$ cat src/rtl/vga_timing_gen_pkg.sv
// Shared 640x480@60Hz raster constants; renderers import this for the visible dimensions.
package vga_pkg;

  localparam int H_VISIBLE = 640;
  localparam int H_FRONT   = 16;
  localparam int H_SYNC    = 96;
  localparam int H_BACK    = 48;
  localparam int V_VISIBLE = 480;
  localparam int V_FRONT   = 10;
  localparam int V_SYNC    = 2;
  localparam int V_BACK    = 33;

  localparam int H_TOTAL  = H_VISIBLE + H_FRONT + H_SYNC + H_BACK;
  localparam int V_TOTAL  = V_VISIBLE + V_FRONT + V_SYNC + V_BACK;
  localparam int HS_START = H_VISIBLE + H_FRONT;
  localparam int HS_END   = HS_START + H_SYNC - 1;
  localparam int VS_START = V_VISIBLE + V_FRONT;
  localparam int VS_END   = VS_START + V_SYNC - 1;

  typedef logic [9:0] coord_t;

  function automatic coord_t to_coord(input int value);
    return coord_t'(value);
  endfunction

endpackage

$ cat src/rtl/vga_timing_gen_if.sv
// Raster timing bundle: the generator drives it (master), renderers and the connector read it (slave).
interface vga_timing_gen_if;
  import vga_pkg::*;

  logic       hs;
  logic       vs;
  logic       blank;
  logic       sync;
  coord_t     DrawX;
  coord_t     DrawY;
  logic       frame_start;
  logic [7:0] frame_count;

  modport master (
    output hs, vs, blank, sync, DrawX, DrawY, frame_start, frame_count
  );

  modport slave (
    input hs, vs, blank, sync, DrawX, DrawY, frame_start, frame_count
  );

endinterface

$ cat src/rtl/vga_timing_gen.sv
// VGA raster timing generator: pixel/line counters plus sync, blank and frame strobes,
// all registered and aligned with the DrawX/DrawY values they describe.
module vga_timing_gen
  import vga_pkg::*;
#(
  parameter int H_VISIBLE = vga_pkg::H_VISIBLE,
  parameter int H_FRONT   = vga_pkg::H_FRONT,
  parameter int H_SYNC    = vga_pkg::H_SYNC,
  parameter int H_BACK    = vga_pkg::H_BACK,
  parameter int V_VISIBLE = vga_pkg::V_VISIBLE,
  parameter int V_FRONT   = vga_pkg::V_FRONT,
  parameter int V_SYNC    = vga_pkg::V_SYNC,
  parameter int V_BACK    = vga_pkg::V_BACK
) (
  input  logic             vga_clk,
  input  logic             reset,
  vga_timing_gen_if.master vga
);

  localparam coord_t H_LAST   = to_coord(H_VISIBLE + H_FRONT + H_SYNC + H_BACK - 1);
  localparam coord_t V_LAST   = to_coord(V_VISIBLE + V_FRONT + V_SYNC + V_BACK - 1);
  localparam coord_t H_ACTIVE = to_coord(H_VISIBLE);
  localparam coord_t V_ACTIVE = to_coord(V_VISIBLE);
  localparam coord_t HS_LO    = to_coord(H_VISIBLE + H_FRONT);
  localparam coord_t HS_HI    = to_coord(H_VISIBLE + H_FRONT + H_SYNC - 1);
  localparam coord_t VS_LO    = to_coord(V_VISIBLE + V_FRONT);
  localparam coord_t VS_HI    = to_coord(V_VISIBLE + V_FRONT + V_SYNC - 1);

  logic       running;
  coord_t     h_cnt;
  coord_t     v_cnt;
  coord_t     h_next;
  coord_t     v_next;
  logic       line_end;
  logic       frame_end;
  logic       hs_q;
  logic       vs_q;
  logic       blank_q;
  logic       frame_start_q;
  logic [7:0] frame_count_q;

  // The first edge out of reset holds (0,0) so that origin is presented with its flags.
  always_comb begin
    line_end  = (h_cnt == H_LAST);
    frame_end = line_end && (v_cnt == V_LAST);
    h_next    = '0;
    v_next    = '0;
    if (running) begin
      h_next = line_end ? '0 : h_cnt + 10'd1;
      v_next = v_cnt;
      if (line_end) begin
        v_next = (v_cnt == V_LAST) ? '0 : v_cnt + 10'd1;
      end
    end
  end

  // Flags are decoded from the next counter values so they land on the same cycle as DrawX/DrawY.
  always_ff @(posedge vga_clk) begin
    if (reset) begin
      running       <= 1'b0;
      h_cnt         <= '0;
      v_cnt         <= '0;
      hs_q          <= 1'b1;
      vs_q          <= 1'b1;
      blank_q       <= 1'b0;
      frame_start_q <= 1'b0;
      frame_count_q <= '0;
    end else begin
      running       <= 1'b1;
      h_cnt         <= h_next;
      v_cnt         <= v_next;
      blank_q       <= (h_next < H_ACTIVE) && (v_next < V_ACTIVE);
      hs_q          <= !((h_next >= HS_LO) && (h_next <= HS_HI));
      vs_q          <= !((v_next >= VS_LO) && (v_next <= VS_HI));
      frame_start_q <= (h_next == '0) && (v_next == '0);
      if (running && frame_end) begin
        frame_count_q <= frame_count_q + 8'd1;
      end
    end
  end

  assign vga.hs          = hs_q;
  assign vga.vs          = vs_q;
  assign vga.blank       = blank_q;
  assign vga.sync        = 1'b0;
  assign vga.DrawX       = h_cnt;
  assign vga.DrawY       = v_cnt;
  assign vga.frame_start = frame_start_q;
  assign vga.frame_count = frame_count_q;

endmodule

$ cat src/flat_wrapper.sv
// flat-port wrapper written by rule: the top's interface ports become plain ports
module vga_timing_gen_flat import vga_pkg::*;
#(
  parameter int H_VISIBLE = vga_pkg::H_VISIBLE,
  parameter int H_FRONT   = vga_pkg::H_FRONT,
  parameter int H_SYNC    = vga_pkg::H_SYNC,
  parameter int H_BACK    = vga_pkg::H_BACK,
  parameter int V_VISIBLE = vga_pkg::V_VISIBLE,
  parameter int V_FRONT   = vga_pkg::V_FRONT,
  parameter int V_SYNC    = vga_pkg::V_SYNC,
  parameter int V_BACK    = vga_pkg::V_BACK
)
  (vga_clk, reset, vga_hs, vga_vs, vga_blank, vga_sync, vga_DrawX, vga_DrawY, vga_frame_start, vga_frame_count);
  vga_timing_gen_if vga_i ();
  input  logic vga_clk;
  input  logic reset;
  output wire logic [$bits(vga_i.hs)-1:0] vga_hs;
  output wire logic [$bits(vga_i.vs)-1:0] vga_vs;
  output wire logic [$bits(vga_i.blank)-1:0] vga_blank;
  output wire logic [$bits(vga_i.sync)-1:0] vga_sync;
  output wire logic [$bits(vga_i.DrawX)-1:0] vga_DrawX;
  output wire logic [$bits(vga_i.DrawY)-1:0] vga_DrawY;
  output wire logic [$bits(vga_i.frame_start)-1:0] vga_frame_start;
  output wire logic [$bits(vga_i.frame_count)-1:0] vga_frame_count;
  assign vga_hs = vga_i.hs;
  assign vga_vs = vga_i.vs;
  assign vga_blank = vga_i.blank;
  assign vga_sync = vga_i.sync;
  assign vga_DrawX = vga_i.DrawX;
  assign vga_DrawY = vga_i.DrawY;
  assign vga_frame_start = vga_i.frame_start;
  assign vga_frame_count = vga_i.frame_count;
  vga_timing_gen #(.H_VISIBLE(H_VISIBLE), .H_FRONT(H_FRONT), .H_SYNC(H_SYNC), .H_BACK(H_BACK), .V_VISIBLE(V_VISIBLE), .V_FRONT(V_FRONT), .V_SYNC(V_SYNC), .V_BACK(V_BACK)) u_core (.vga_clk(vga_clk), .reset(reset), .vga(vga_i));
endmodule
$ cat config.mk
export PLATFORM = asap7
export DESIGN_NAME = vga_timing_gen_flat
export DESIGN_NICKNAME = d
export VERILOG_FILES = /design/src/rtl/vga_timing_gen_pkg.sv /design/src/rtl/vga_timing_gen_if.sv /design/src/rtl/vga_timing_gen.sv /design/src/flat_wrapper.sv
export SDC_FILE = /design/constraint.sdc
export NUM_CORES = 1
export LEC_CHECK = 0
export ABC_AREA = 1
export BUFFER_PORTS_ARGS = -buffer_cell BUFx2_ASAP7_75t_R
export CORE_ASPECT_RATIO = 1.25
export CORE_UTILIZATION = 55
export CORNER = TC
export DETAILED_ROUTE_END_ITERATION = 8
export PLACE_DENSITY_LB_ADDON = 0.1
export SLEW_MARGIN = 20
export SYNTH_ARGS = -nofsm -noshare
export SYNTH_HDL_FRONTEND = slang
export SYNTH_SLANG_ARGS = --single-unit
$ cat constraint.sdc
# times in ps, capacitances in fF
create_clock -name vga_clk -period 325 [get_ports vga_clk]
set_clock_uncertainty 15 [all_clocks]
set_input_delay 16.25 -clock vga_clk [delete_from_list [all_inputs] [get_ports vga_clk]]
set_output_delay 16.25 -clock vga_clk [all_outputs]
set_load 0.5 [all_outputs]
Yosys cells after proc, flatten, opt, wreduce, memory -nomap -nowiden
Index checks and enable logic that the tools add are counted.
{"block": "word_totals", "regBits": 33, "in_bits": 2, "output_inout_bits": 33, "elab_cells": 35}
{"block": "classes", "add_sub_neg": 3, "n_lt_le_gt_ge": 6, "n_eq_ne": 2, "muxes": 6, "reduce_logical": 10}
{"cell": "10-bit 2-to-1 mux", "n": 5}
{"cell": "10-bit by 1-bit adder with 10-bit output (second input constant)", "n": 2}
{"cell": "10-bit equality test (second input constant)", "n": 2}
{"cell": "10-bit zero test", "n": 2}
{"cell": "10-bit greater-or-equal comparator (second input constant)", "n": 1}
{"cell": "10-bit by 9-bit greater-or-equal comparator with 1-bit output (second input constant)", "n": 1}
{"cell": "10-bit <= comparator (second input constant)", "n": 1}
{"cell": "10-bit by 9-bit <= comparator with 1-bit output (second input constant)", "n": 1}
{"cell": "10-bit < comparator (second input constant)", "n": 1}
{"cell": "10-bit by 9-bit < comparator with 1-bit output (second input constant)", "n": 1}
{"cell": "8-bit by 1-bit adder with 8-bit output (second input constant)", "n": 1}
{"cell": "1-bit logical AND", "n": 6}
{"cell": "1-bit zero test", "n": 2}
{"cell": "1-bit 2-to-1 mux", "n": 1}

Depth between registers and ports, before layout
Gate-level depths: netlist (run 1).
{"block": "depth", "ltp_word": 7, "mapped_depth": 12, "depth_no_buf": 11}

Worst setup path before layout (run 1)
No wires, ideal clock.
{"block": "synth_timing", "path_kind": "register to register", "from": "register u_core.h_cnt[6], in the netlist u_core.vga.DrawX[6]", "to": "register u_core.vs_q, in the netlist u_core.vga.vs", "setup_time_ps": 21.3, "arrival_ps": 259.9, "t_required_ps": 288.7, "path_slack_ps": 28.8, "path_stages_with_launch": 12, "n_path_buf": 0, "synth_period_minus_slack_ps": 296.2, "path_cell_list": "DFFHQNx1 > AND2x2 > NAND2x1 > NOR2x2 > NAND2x2 > OAI21x1 > INVx2 > NAND2x2 > INVx1 > NAND2x1 > NOR2x1 > NAND3x1"}
{"block": "synth_via", "elab_chain_cells": 6, "elab_cells_between_ends": 7, "classes_between": "order compare: 2; eq/ne: 1; mux: 2; reduce/logical: 2"}
{"item": "start: declaration", "line_no": "vga_timing_gen.sv:30", "source": "coord_t h_cnt;"}
{"item": "start signal: assignment", "line_no": "vga_timing_gen.sv:70", "source": "h_cnt <= h_next;"}
{"item": "10-bit equality test (*)", "line_no": "vga_timing_gen.sv:44", "source": "line_end = (h_cnt == H_LAST);"}
{"item": "10-bit 2-to-1 mux (*)", "line_no": "vga_timing_gen.sv:51", "source": "if (line_end) begin"}
{"item": "10-bit 2-to-1 mux (*)", "line_no": "vga_timing_gen.sv:48", "source": "if (running) begin"}
{"item": "10-bit by 9-bit greater-or-equal comparator with 1-bit output / 10-bit by 9-bit <= comparator with 1-bit output (equally long branches)", "line_no": "vga_timing_gen.sv:74", "source": "vs_q <= !((v_next >= VS_LO) && (v_next <= VS_HI));"}
{"item": "1-bit logical AND (*)", "line_no": "vga_timing_gen.sv:74"}
{"item": "1-bit zero test (*)", "line_no": "vga_timing_gen.sv:74"}
{"item": "end signal: assignment", "line_no": "vga_timing_gen.sv:74"}
{"item": "end: declaration", "line_no": "vga_timing_gen.sv:37", "source": "logic vs_q;"}
Every way passes the cells marked *; elsewhere a longest branch is shown, timed or not.
A chain may end at the register's enable or synchronous reset.

Worst setup path in the final report (run 1)
{"block": "layout_timing", "from": "register u_core.h_cnt[1], in the netlist u_core.vga.DrawX[1]", "to": "register u_core.vs_q, in the netlist u_core.vga.vs"}
Same word-level chain as after synthesis.

==> impl_metrics.prom, run 1 <==
# TYPE chip_impl_metric gauge
chip_impl_info{name="status",value="complete, no violations"} 1
chip_impl_info{name="synth_common_cells",value="39 x INVx1_ASAP7_75t_R, 33 x DFFHQNx1_ASAP7_75t_R, 32 x NOR2x1_ASAP7_75t_R"} 1
chip_impl_metric{name="synth_cells",unit=""} 255
chip_impl_metric{name="n_antenna_cell",unit=""} 0
chip_impl_metric{name="basic_gate_share_of_the_synthesized_area_counting_and_or_nand_and_nor_cells",unit="%"} 42.23
chip_impl_metric{name="placeableCoreArea",unit="sq um"} 53.80
chip_impl_metric{name="whs",unit="ps"} 17.25
chip_impl_metric{name="cp_data_required_time",unit="ps"} 347
chip_impl_metric{name="grt_first_pass_wirelength",unit="microns"} 880
chip_impl_metric{name="worstMarginPinSlew",unit="ps"} 65.85
chip_impl_info{name="path_cells",value="NOR2x2, NAND2x2, INVx3, NAND2x2, OAI21x1, INVx2, NAND2x2, INVx1, NAND2x1, NOR2x1, NAND3x1"} 1
chip_impl_info{name="min-delay-path-class",value="in -> reg"} 1
chip_impl_info{name="clk_root_buffer_cell",value="BUFx2_ASAP7_75t_R"} 1
chip_impl_metric{name="grtUsageTotal",unit="%"} 7.693
chip_impl_metric{name="wl",unit="microns"} 532
chip_impl_info{name="yosys.area.top_type",value="DFFHQNx1_ASAP7_75t_R"} 1
chip_impl_metric{name="fin_area",unit="sq um"} 36.20
chip_impl_metric{name="final_min_period_over_clock_period",unit="%"} 95.49
chip_impl_info{name="rsz0062_at_grt",value="no"} 1
chip_impl_metric{name="intPower",unit="mW"} 0.1477
chip_impl_metric{name="vdd_drop_max",unit="mV"} 1.100
chip_impl_metric{name="postSynthAreaPerCell",unit="sq um"} 0.1208
chip_impl_metric{name="synth_sequential_area_ratio",unit="%"} 31.25
chip_impl_info{name="cp-end-kind",value="flop"} 1
chip_impl_metric{name="num_cts_buffers",unit=""} 5
chip_impl_info{name="synth_comb_area_leader",value="simple AND/OR/NAND/NOR gates"} 1
chip_impl_metric{name="floorplan.initialDensity",unit="%"} 57.24
chip_impl_metric{name="synth_register_bits",unit=""} 33
chip_impl_metric{name="placementRows",unit=""} 30
chip_impl_metric{name="synth_async_sr_flop_share",unit="%"} 0
chip_impl_info{name="crit_path_frequent_cell",value="NAND2x2_ASAP7_75t_R"} 1
chip_impl_metric{name="crit_fanout",unit=""} 8
chip_impl_metric{name="gr-total-overflow",unit=""} 0
chip_impl_metric{name="synth_largest_type_area_fraction",unit="%"} 31.25
chip_impl_metric{name="first_global_vias",unit=""} 1966
chip_impl_metric{name="insertion_delay_of_the_later_clocked_pin_in_the_worst_skew_pair",unit="ps"} 51
chip_impl_metric{name="max-slew-margin-rel",unit="%"} 79.42
chip_impl_metric{name="yosys.area_share.xor_xnor",unit="%"} 3.693
chip_impl_metric{name="final_net_count",unit=""} 306
chip_impl_metric{name="wl_per_cell",unit="microns"} 1.462
chip_impl_metric{name="final_hold_vios",unit=""} 0
chip_impl_metric{name="fp.dieW",unit="microns"} 8.692
chip_impl_metric{name="port_buffers",unit=""} 33
chip_impl_metric{name="p_leak",unit="nW"} 34.55
chip_impl_metric{name="synth_compound_area_share",unit="%"} 13.92
chip_impl_metric{name="clockPowerShare",unit="%"} 32.3
chip_impl_metric{name="drt_pass1_iterations",unit=""} 3
chip_impl_info{name="path_class",value="reg -> reg"} 1
chip_impl_metric{name="dp_cells",unit=""} 352
chip_impl_metric{name="filler_cell_count",unit=""} 302
chip_impl_metric{name="vias_per_cell",unit=""} 5.657
chip_impl_metric{name="die_area",unit="sq um"} 90.09
chip_impl_info{name="crit_path_start_kind",value="flop"} 1
chip_impl_metric{name="p_seq_share",unit="%"} 62.3
chip_impl_metric{name="p_switching",unit="mW"} 0.04532
chip_impl_metric{name="routabilityCongestion",unit=""} 0.5274
chip_impl_metric{name="fin_crit",unit="ps"} 310.4
chip_impl_metric{name="setup_viol",unit=""} 0
chip_impl_metric{name="drt_iter0_drc",unit=""} 14
chip_impl_metric{name="synth-warning-count",unit=""} 1
chip_impl_metric{name="ios",unit=""} 35
chip_impl_metric{name="timing.critical_path.slowest_cell_delay",unit="ps"} 69
chip_impl_metric{name="drv_cap",unit=""} 0
chip_impl_metric{name="timing.critical_path.arrival",unit="ps"} 333
chip_impl_metric{name="flow.area_growth_from_synthesis",unit="%"} 17.57
chip_impl_metric{name="mappedNetlistArea",unit="sq um"} 30.79
chip_impl_metric{name="post_synth_num_cell_types",unit=""} 32
chip_impl_metric{name="vias",unit=""} 2059
chip_impl_metric{name="h-tree-depth",unit=""} 2
chip_impl_metric{name="cts_sinks",unit=""} 33
chip_impl_info{name="synth-main-ff-cell",value="DFFHQNx1_ASAP7_75t_R"} 1
chip_impl_metric{name="maxSlewViolCount",unit=""} 0
chip_impl_metric{name="dp_hpwl",unit="microns"} 431.9
chip_impl_metric{name="ctsLongestPathBuffers",unit=""} 2
chip_impl_metric{name="finalPower",unit="mW"} 0.1931
chip_impl_metric{name="netSwitchingFraction",unit="%"} 23.48
chip_impl_info{name="tritoncts_clock_tree",value="done"} 1
chip_impl_metric{name="postSynthNetCount",unit=""} 257
chip_impl_metric{name="die_y",unit="microns"} 10.37
chip_impl_metric{name="maxClockFrequency",unit="MHz"} 3222
chip_impl_metric{name="clkTransAtPathRegs",unit="ps"} 30
chip_impl_metric{name="powerDensity",unit="mW/mm^2"} 5333
chip_impl_metric{name="rrSetupSlack",unit="ps"} 15
chip_impl_metric{name="finalNonFillerCells",unit=""} 364
chip_impl_metric{name="combPwrFrac",unit="%"} 5.3
chip_impl_metric{name="synthAdderAreaFrac",unit="%"} 0
chip_impl_metric{name="totalNegativeSetupSlack",unit="ps"} 0
chip_impl_info{name="crit_path_top_delay_cell",value="DFFHQNx1_ASAP7_75t_R"} 1
chip_impl_metric{name="antenna_violating_nets_post_route",unit=""} 0
chip_impl_metric{name="drive_gt1_share",unit="%"} 36.51
chip_impl_info{name="synthTopCellsByArea",value="DFFHQNx1_ASAP7_75t_R 31%, NOR2x1_ASAP7_75t_R 9.1%, NAND2x1_ASAP7_75t_R 6.8%, AND2x2_ASAP7_75t_R 6.0%, INVx1_ASAP7_75t_R 5.5%"} 1
chip_impl_metric{name="drc",unit=""} 0
chip_impl_info{name="yosysMostFrequentCell",value="INVx1_ASAP7_75t_R"} 1
chip_impl_metric{name="maximum_number_of_pins_on_one_net_before_global_route_repair",unit=""} 19
chip_impl_metric{name="place_area",unit="sq um"} 35.24
-- routing by layer --
metal / global-route usage [%] / vias to the layer above / share of wire, % / wire length (microns)
M1: - / 881 / - / -
M7: 0 / - / 0 / 0
M4: 2.720 / 22 / 6.4 / 34
M5: 2.660 / 0 / 3.0 / 16
M3: 16.82 / 79 / 54 / 285
M2: 15.01 / 1077 / 37 / 196
M6: 0 / 0 / 0 / 0
-- final timing paths --
kind / cells after the start / endpoint / startpoint
max: 11 / u_core.vga.vs / u_core.vga.DrawX[1]
max reg2reg: 11 / u_core.vga.vs / u_core.vga.DrawX[1]
min reg2reg: 2 / u_core.vga.frame_count[2] / u_core.vga.frame_count[2]
min: 5 / u_core.vga.frame_count[5] / reset
-- sequential cells by signal (all words and copies together) (netlist names) --
| name | count |
|---|---|
| u_core.vga.frame_count | 8 |
| u_core.vga.frame_start | 1 |
| u_core.vga.DrawX | 10 |
| u_core.running | 1 |
| u_core.vga.hs | 1 |
| u_core.vga.DrawY | 10 |
| u_core.vga.blank | 1 |
| u_core.vga.vs | 1 |
-- cells by family after synthesis --
group                     Yosys count
AOI/OAI and AO/OA                  38
xor gates and xnor gates            7
buffers and inverters              51
DFF                                33
other                               1
and+or+nand+nor                   125
-- critical path: cells and delay by family, from the launching register on --
family                 cells  cell delay [ps]
AOI/OAI and AO/OA          1               24
buffers and inverters      3               48
DFF                        1               69
and+or+nand+nor            7              138
-- area by class of cell --
class,count,area (sq um),share of cell area (%)
Inverter,45,2.129,5.880
Clock buffer,7,0.5540,1.530
Multi-Input combinational cell,170,18.43,50.91
Tie cell,1,0.04374,0.1208
Timing Repair Buffer,48,3.674,10.15
Tap cell,60,1.750,4.833
Sequential cell,33,9.623,26.58
-- placed cells by master, fill, tap and decap left out, types with 7 or more instances in the layout --
master	Yosys	final
DFFHQNx1_ASAP7_75t_R	33	33
AND2x2_ASAP7_75t_R	21	21
BUFx3_ASAP7_75t_R	0	12
BUFx2_ASAP7_75t_R	4	42
NOR2x1_ASAP7_75t_R	32	32
INVx1_ASAP7_75t_R	39	39
NAND2x1_ASAP7_75t_R	24	24
AND3x1_ASAP7_75t_R	17	17
NOR2x2_ASAP7_75t_R	7	7
OAI21x1_ASAP7_75t_R	11	11
AOI21x1_ASAP7_75t_R	13	13
-- timing repair --
item                                   4_1_cts  5_1_grt
setup buffers                                0        2
setup endpoints to repair                    0        3
hold buffers                                 3        0
endpoints found under the hold margin        6        0
gates resized for setup                      0        1
-- per-stage QoR --
step | setup WS (ps) | utilization (%)
2_1_floorplan | 28.75 | -
5_1_grt | 1.312 | 67.29
6_report | 14.65 | 67.29
3_3_place_gp | 16.38 | 65.50
4_1_cts | 9.770 | 66.94
3_5_place_dp | 10.20 | 65.50
-- power groups by stage --
stage / combinational [mW] / sequential [mW] / clock (mW)
final: 0.0103 / 0.120 / 0.0624
after global routing: 0.0110 / 0.120 / 0.0674
after CTS: 0.0103 / 0.120 / 0.0635
after detailed placement: 0.00960 / 0.126 / 0
after global placement: 0.00962 / 0.126 / 0
after floorplan: 0.00745 / 0.126 / 0
(Power assumes the default switching activity.)
==> run 2: changes to the inputs <==
--- a/config.mk
+++ b/config.mk
@@ -11,7 +11,7 @@
 export CORE_UTILIZATION = 55
 export CORNER = TC
 export DETAILED_ROUTE_END_ITERATION = 8
-export PLACE_DENSITY_LB_ADDON = 0.1
+export PLACE_DENSITY = 0.78
 export SLEW_MARGIN = 20
 export SYNTH_ARGS = -nofsm -noshare
 export SYNTH_HDL_FRONTEND = slang
==> constraint.sdc (replaced) <==
# times in ps, capacitances in fF
create_clock -name vga_clk -period 310 [get_ports vga_clk]
set_clock_uncertainty 15 [all_clocks]
set_input_delay 15.5 -clock vga_clk [delete_from_list [all_inputs] [get_ports vga_clk]]
set_output_delay 15.5 -clock vga_clk [all_outputs]
set_load 0.5 [all_outputs]
==> run 2 against run 1 <==
Hold slack got worse by 3.8 ps. Count of clock-buffer cells in the layout unchanged. Setup slack worse by 3.1 ps. Largest power group unchanged. Final cell count up 2.7%. Cell area increased by 3.7%. Routed wire length rose by 5.3%. Maximum frequency grew 4.0%. Die area stayed put.
==> impl_metrics.prom, run 2 (synthesized netlist as in run 1, its figures left out) <==
# TYPE chip_impl_metric gauge
chip_impl_metric{name="p_leak",unit="nW"} 37.23
chip_impl_metric{name="drive_gt1_share",unit="%"} 38.85
chip_impl_metric{name="drt_iter0_drc",unit=""} 35
chip_impl_metric{name="max-slew-margin-rel",unit="%"} 78.80
chip_impl_metric{name="final_hold_vios",unit=""} 0
chip_impl_metric{name="placementRows",unit=""} 30
chip_impl_metric{name="vias",unit=""} 2196
chip_impl_metric{name="flow.area_growth_from_synthesis",unit="%"} 21.92
chip_impl_metric{name="cts_sinks",unit=""} 33
chip_impl_metric{name="powerDensity",unit="mW/mm^2"} 6288
chip_impl_metric{name="final_min_period_over_clock_period",unit="%"} 96.27
chip_impl_metric{name="crit_fanout",unit=""} 6
chip_impl_metric{name="num_cts_buffers",unit=""} 5
chip_impl_metric{name="fin_area",unit="sq um"} 37.54
chip_impl_metric{name="place_area",unit="sq um"} 35.76
chip_impl_metric{name="setup_viol",unit=""} 0
chip_impl_metric{name="ctsLongestPathBuffers",unit=""} 2
chip_impl_metric{name="placeableCoreArea",unit="sq um"} 53.80
chip_impl_info{name="cp-end-kind",value="flop"} 1
chip_impl_metric{name="die_area",unit="sq um"} 90.09
chip_impl_metric{name="fin_crit",unit="ps"} 298.4
chip_impl_metric{name="die_y",unit="microns"} 10.37
chip_impl_info{name="path_class",value="reg -> reg"} 1
chip_impl_metric{name="maxClockFrequency",unit="MHz"} 3351
chip_impl_info{name="tritoncts_clock_tree",value="done"} 1
chip_impl_metric{name="vias_per_cell",unit=""} 5.872
chip_impl_metric{name="vdd_drop_max",unit="mV"} 2.207
chip_impl_metric{name="worstMarginPinSlew",unit="ps"} 67.85
chip_impl_metric{name="drv_cap",unit=""} 0
chip_impl_info{name="status",value="complete, no violations"} 1
chip_impl_metric{name="finalPower",unit="mW"} 0.2361
chip_impl_metric{name="clkTransAtPathRegs",unit="ps"} 32
chip_impl_metric{name="floorplan.initialDensity",unit="%"} 57.24
chip_impl_metric{name="m4_wl",unit="microns"} 40
chip_impl_metric{name="multi_input_area",unit="sq um"} 18.49
chip_impl_metric{name="gr-total-overflow",unit=""} 0
chip_impl_info{name="min-delay-path-class",value="in -> reg"} 1
chip_impl_metric{name="grt_first_pass_wirelength",unit="microns"} 916
chip_impl_info{name="mostFrequentLayoutCells",value="41 x BUFx2_ASAP7_75t_R, 39 x INVx1_ASAP7_75t_R, 33 x DFFHQNx1_ASAP7_75t_R, 31 x NOR2x1_ASAP7_75t_R, 24 x NAND2x1_ASAP7_75t_R"} 1
chip_impl_metric{name="dp_hpwl",unit="microns"} 449
chip_impl_metric{name="timing.critical_path.arrival",unit="ps"} 321
chip_impl_metric{name="cp_data_required_time",unit="ps"} 333
chip_impl_metric{name="routabilityCongestion",unit=""} 0.5096
chip_impl_metric{name="grtUsageTotal",unit="%"} 7.892
chip_impl_metric{name="n_antenna_cell",unit=""} 0
chip_impl_metric{name="totalNegativeSetupSlack",unit="ps"} 0
chip_impl_info{name="crit_path_start_kind",value="flop"} 1
chip_impl_metric{name="antenna_violating_nets_post_route",unit=""} 0
chip_impl_info{name="path_cells",value="INVx3, NOR2x2, NAND3x2, NOR2x2, NAND3x1, XOR2x2, NAND2x1, NAND2x1, AOI211x1"} 1
chip_impl_info{name="rsz0062_at_grt",value="no"} 1
chip_impl_metric{name="ios",unit=""} 35
chip_impl_metric{name="maxSlewViolCount",unit=""} 0
chip_impl_metric{name="insertion_delay_of_the_later_clocked_pin_in_the_worst_skew_pair",unit="ps"} 52
chip_impl_info{name="layout_commonest_cell",value="BUFx2_ASAP7_75t_R"} 1
chip_impl_metric{name="wl_per_cell",unit="microns"} 1.497
chip_impl_metric{name="maximum_number_of_pins_on_one_net_before_global_route_repair",unit=""} 19
chip_impl_metric{name="final_net_count",unit=""} 316
chip_impl_metric{name="wl",unit="microns"} 560
chip_impl_metric{name="m2Wirelength",unit="microns"} 201
chip_impl_info{name="clk_root_buffer_cell",value="BUFx2_ASAP7_75t_R"} 1
chip_impl_metric{name="first_global_vias",unit=""} 2162
chip_impl_metric{name="timing.critical_path.slowest_cell_delay",unit="ps"} 71
chip_impl_metric{name="area_of_all_sequential_standard_cells",unit="sq um"} 9.623
chip_impl_info{name="crit_path_top_delay_cell",value="DFFHQNx1_ASAP7_75t_R"} 1
chip_impl_metric{name="m3_wirelength",unit="microns"} 302
chip_impl_metric{name="port_buffers",unit=""} 33
chip_impl_metric{name="drt_pass1_iterations",unit=""} 2
chip_impl_metric{name="h-tree-depth",unit=""} 2
chip_impl_metric{name="fp.dieW",unit="microns"} 8.692
chip_impl_info{name="top_signal_layer_used",value="M5"} 1
chip_impl_metric{name="drc",unit=""} 0
chip_impl_metric{name="filler_cell_count",unit=""} 301
run 2: changes by cell type in the layout (fill, tap and decap cells not counted), sizes merged:
cell	previous run	this run
BUF	55	65
run 2: through the flow:
| step | util (%) | hold slack [ps] | instances | setup slack, ps |
|---|---|---|---|---|
| detailed placement | 66.48 | 35.15 | 358 | 7.009 |
| CTS | 68.59 | 13.00 | 368 | 5.214 |
| global placement | 66.48 | 34.71 | 358 | 12.75 |
| global route | 69.78 | 14.21 | 374 | 0.7654 |
| floorplan | - | 29.40 | 255 | 13.75 |
| finish | 69.78 | 13.48 | 374 | 11.55 |
run 2: timing repair:
| action | 4_1_cts | 5_1_grt |
|---|---|---|
| gates resized for setup | 0 | 1 |
| setup endpoints to repair | 0 | 5 |
| hold buffers | 3 | 0 |
| setup buffers | 0 | 6 |
| hold endpoints to repair | 7 | 0 |
run 2: final timing paths:
path         slack, ps  depth (start not counted)                        end                      start
max reg2reg         12                          9           u_core.vga.blank        u_core.vga.DrawX[5]
min reg2reg         50                          2  u_core.vga.frame_count[2]  u_core.vga.frame_count[2]
min                 13                          5  u_core.vga.frame_count[5]                      reset
max                 12                          9           u_core.vga.blank        u_core.vga.DrawX[5]
run 2: layout make-up:
type | count | share of cell area (%)
multi-input combinational | 170 | 49.24
sequential | 33 | 25.63
timing repair buffer | 58 | 12.27
inverter | 45 | 5.631
tap | 60 | 4.660
clock buffer | 7 | 2.447
tie | 1 | 0.1165
run 2: where the power goes:
part | switching [mW] | total, mW | internal [mW]
sequential | 0.000627 | 0.126 | 0.125
clock | 0.0443 | 0.0985 | 0.0542
combinational | 0.00714 | 0.0115 | 0.00434
total | 0.0521 | 0.236 | 0.184
run 2: per-layer routing:
metal  track usage [%]  vias up
M4               2.493       24
M2               15.07     1152
M7                   0        -
M3               17.92      119
M6                   0        0
M5               2.520        0
M1                   -      901
run 2: critical path, delay by kind of cell, from the launching register on:
kind / cells / cell delay, ps
compound gates: 1 / 19
xor+xnor: 1 / 36
buf+inv: 1 / 19
flops: 1 / 71
simple gates: 6 / 121
==> run 3: changes to the inputs <==
==> constraint.sdc (replaced) <==
# times in ps, capacitances in fF
create_clock -name vga_clk -period 313 [get_ports vga_clk]
set_clock_uncertainty 15 [all_clocks]
set_input_delay 15.65 -clock vga_clk [delete_from_list [all_inputs] [get_ports vga_clk]]
set_output_delay 15.65 -clock vga_clk [all_outputs]
set_load 0.5 [all_outputs]
==> run 3 against run 2 <==
Flip-flop and latch count is the same. Clock power is 34% lower. Via count shrank 3.3%. Critical path type unchanged. Critical endpoint is now u_core.vga.vs. Highest routed layer unchanged.
==> impl_metrics.prom, run 3 (synthesized netlist as in run 1, its figures left out) <==
# TYPE chip_impl_metric gauge
chip_impl_metric{name="grt_first_pass_wirelength",unit="microns"} 892
chip_impl_metric{name="place_area",unit="sq um"} 35.59
chip_impl_metric{name="fp.dieW",unit="microns"} 8.692
chip_impl_metric{name="gr-total-overflow",unit=""} 0
chip_impl_metric{name="crit_path_setup_slack_layout",unit="ps"} 11.01
chip_impl_metric{name="die_y",unit="microns"} 10.37
chip_impl_metric{name="placementRows",unit=""} 30
chip_impl_metric{name="cp_data_required_time",unit="ps"} 335
chip_impl_metric{name="vias_per_cell",unit=""} 5.785
chip_impl_metric{name="fin_crit",unit="ps"} 302.0
chip_impl_metric{name="timing.critical_path.arrival",unit="ps"} 324
chip_impl_metric{name="final_net_count",unit=""} 309
chip_impl_metric{name="final_hold_vios",unit=""} 0
chip_impl_metric{name="totalNegativeSetupSlack",unit="ps"} 0
chip_impl_metric{name="routabilityCongestion",unit=""} 0.5428
chip_impl_info{name="cp-end-kind",value="flop"} 1
chip_impl_metric{name="maxClockFrequency",unit="MHz"} 3311
chip_impl_metric{name="wl_per_cell",unit="microns"} 1.447
chip_impl_metric{name="insertion_delay_of_the_later_clocked_pin_in_the_worst_skew_pair",unit="ps"} 50
chip_impl_metric{name="flow.area_growth_from_synthesis",unit="%"} 18.66
chip_impl_metric{name="drc",unit=""} 0
chip_impl_metric{name="m2Wirelength",unit="microns"} 196
chip_impl_metric{name="fin_area",unit="sq um"} 36.54
chip_impl_metric{name="setup_viol",unit=""} 0
chip_impl_metric{name="maxSlewViolCount",unit=""} 0
chip_impl_metric{name="placeableCoreArea",unit="sq um"} 53.80
chip_impl_metric{name="crit_fanout",unit=""} 3
chip_impl_metric{name="place_ws",unit="ps"} 9.445
chip_impl_metric{name="drt_iter0_drc",unit=""} 15
chip_impl_info{name="status",value="complete, no violations"} 1
chip_impl_metric{name="cts_sinks",unit=""} 33
chip_impl_metric{name="port_buffers",unit=""} 33
chip_impl_metric{name="m3_wirelength",unit="microns"} 284
chip_impl_info{name="layout_commonest_cell",value="BUFx2_ASAP7_75t_R"} 1
chip_impl_metric{name="dp_hpwl",unit="microns"} 442
chip_impl_metric{name="ctsLongestPathBuffers",unit=""} 2
chip_impl_metric{name="p_leak",unit="nW"} 35.34
chip_impl_metric{name="maximum_number_of_pins_on_one_net_before_global_route_repair",unit=""} 19
chip_impl_metric{name="finalPower",unit="mW"} 0.2007
chip_impl_metric{name="antenna_violating_nets_post_route",unit=""} 0
chip_impl_metric{name="max-slew-margin-rel",unit="%"} 78.56
chip_impl_info{name="mostFrequentLayoutCells",value="41 x BUFx2_ASAP7_75t_R, 39 x INVx1_ASAP7_75t_R, 32 x DFFHQNx1_ASAP7_75t_R, 31 x NOR2x1_ASAP7_75t_R, 24 x NAND2x1_ASAP7_75t_R"} 1
chip_impl_info{name="rsz0062_at_grt",value="no"} 1
chip_impl_info{name="crit_path_start_kind",value="flop"} 1
chip_impl_metric{name="num_cts_buffers",unit=""} 5
chip_impl_info{name="min-delay-path-class",value="in -> reg"} 1
chip_impl_metric{name="ios",unit=""} 35
chip_impl_metric{name="first_global_vias",unit=""} 2055
chip_impl_info{name="clk_root_buffer_cell",value="BUFx2_ASAP7_75t_R"} 1
chip_impl_metric{name="drt_pass1_iterations",unit=""} 4
chip_impl_metric{name="drv_cap",unit=""} 0
chip_impl_metric{name="floorplan.initialDensity",unit="%"} 57.24
chip_impl_metric{name="drive_gt1_share",unit="%"} 37.79
chip_impl_metric{name="worstMarginPinSlew",unit="ps"} 68.61
chip_impl_metric{name="vias",unit=""} 2123
chip_impl_metric{name="grtUsageTotal",unit="%"} 7.616
chip_impl_info{name="tritoncts_clock_tree",value="done"} 1
chip_impl_metric{name="whs",unit="ps"} 0.8079
chip_impl_info{name="path_class",value="reg -> reg"} 1
chip_impl_metric{name="end_of_flow_core_utilization",unit="%"} 67.91
chip_impl_metric{name="die_area",unit="sq um"} 90.09
chip_impl_metric{name="powerDensity",unit="mW/mm^2"} 5492
chip_impl_metric{name="m4_wl",unit="microns"} 36
chip_impl_metric{name="vdd_drop_max",unit="mV"} 1.669
chip_impl_metric{name="filler_cell_count",unit=""} 321
chip_impl_metric{name="h-tree-depth",unit=""} 2
chip_impl_metric{name="wl",unit="microns"} 531
chip_impl_metric{name="clkTransAtPathRegs",unit="ps"} 29
chip_impl_metric{name="dp_cells",unit=""} 356
chip_impl_metric{name="final_min_period_over_clock_period",unit="%"} 96.48
chip_impl_metric{name="n_antenna_cell",unit=""} 0
chip_impl_metric{name="finalNonFillerCells",unit=""} 367
## run 3: cell type report
type	instances	area, sq um	area share (%)
Sequential cell	33	9.637	26.38
Timing Repair Buffer	51	3.951	10.81
Tie cell	1	0.04374	0.1197
Clock buffer	7	0.5540	1.516
Tap cell	60	1.750	4.789
Inverter	45	2.114	5.786
Multi-Input combinational cell	170	18.49	50.60
## run 3: path summary, 6_finish.rpt
check                                               start                         to  slack, ps  depth (start not counted)
worst max-delay path                  u_core.vga.DrawY[6]              u_core.vga.vs         11                         11
worst min-delay path                                reset  u_core.vga.frame_count[5]        0.8                          4
worst max register to register        u_core.vga.DrawY[6]              u_core.vga.vs         11                         11
worst min register to register  u_core.vga.frame_count[2]  u_core.vga.frame_count[2]         50                          2
## run 3: power by group
group | switching (mW) | internal (mW)
Sequential | 0.000604 | 0.124
Clock | 0.0398 | 0.0253
Combinational | 0.00692 | 0.00372
## run 3: metal layers
layer  global-route usage (%)  part of all wire (%)  up-vias
M1                          -                     -      888
M2                      15.40                    37     1125
M3                      16.82                    53       86
M4                      2.403                   6.8       24
M5                      2.100                   2.4        0
M6                          0                     0        0
M7                          0                     0        -
## run 3: what timing repair did
item                       CTS  global route
hold buffers                 2             0
setup buffers                0             2
gates resized for setup      0             2
hold endpoints to repair     7             0
setup endpoints to repair    0             3
## run 3: critical path, stage by stage (launching register included)
cell and delay, ps:
DFFHQNx1_ASAP7_75t_R 71, INVx5_ASAP7_75t_R 13, NOR2x1_ASAP7_75t_R 11, AND3x2_ASAP7_75t_R 32
NAND2x1_ASAP7_75t_R 23, OAI21x1_ASAP7_75t_R 27, INVx2_ASAP7_75t_R 18, NAND2x2_ASAP7_75t_R 17
INVx1_ASAP7_75t_R 11, NAND2x1_ASAP7_75t_R 15, NOR2x1_ASAP7_75t_R 19, NAND3x1_ASAP7_75t_R 14
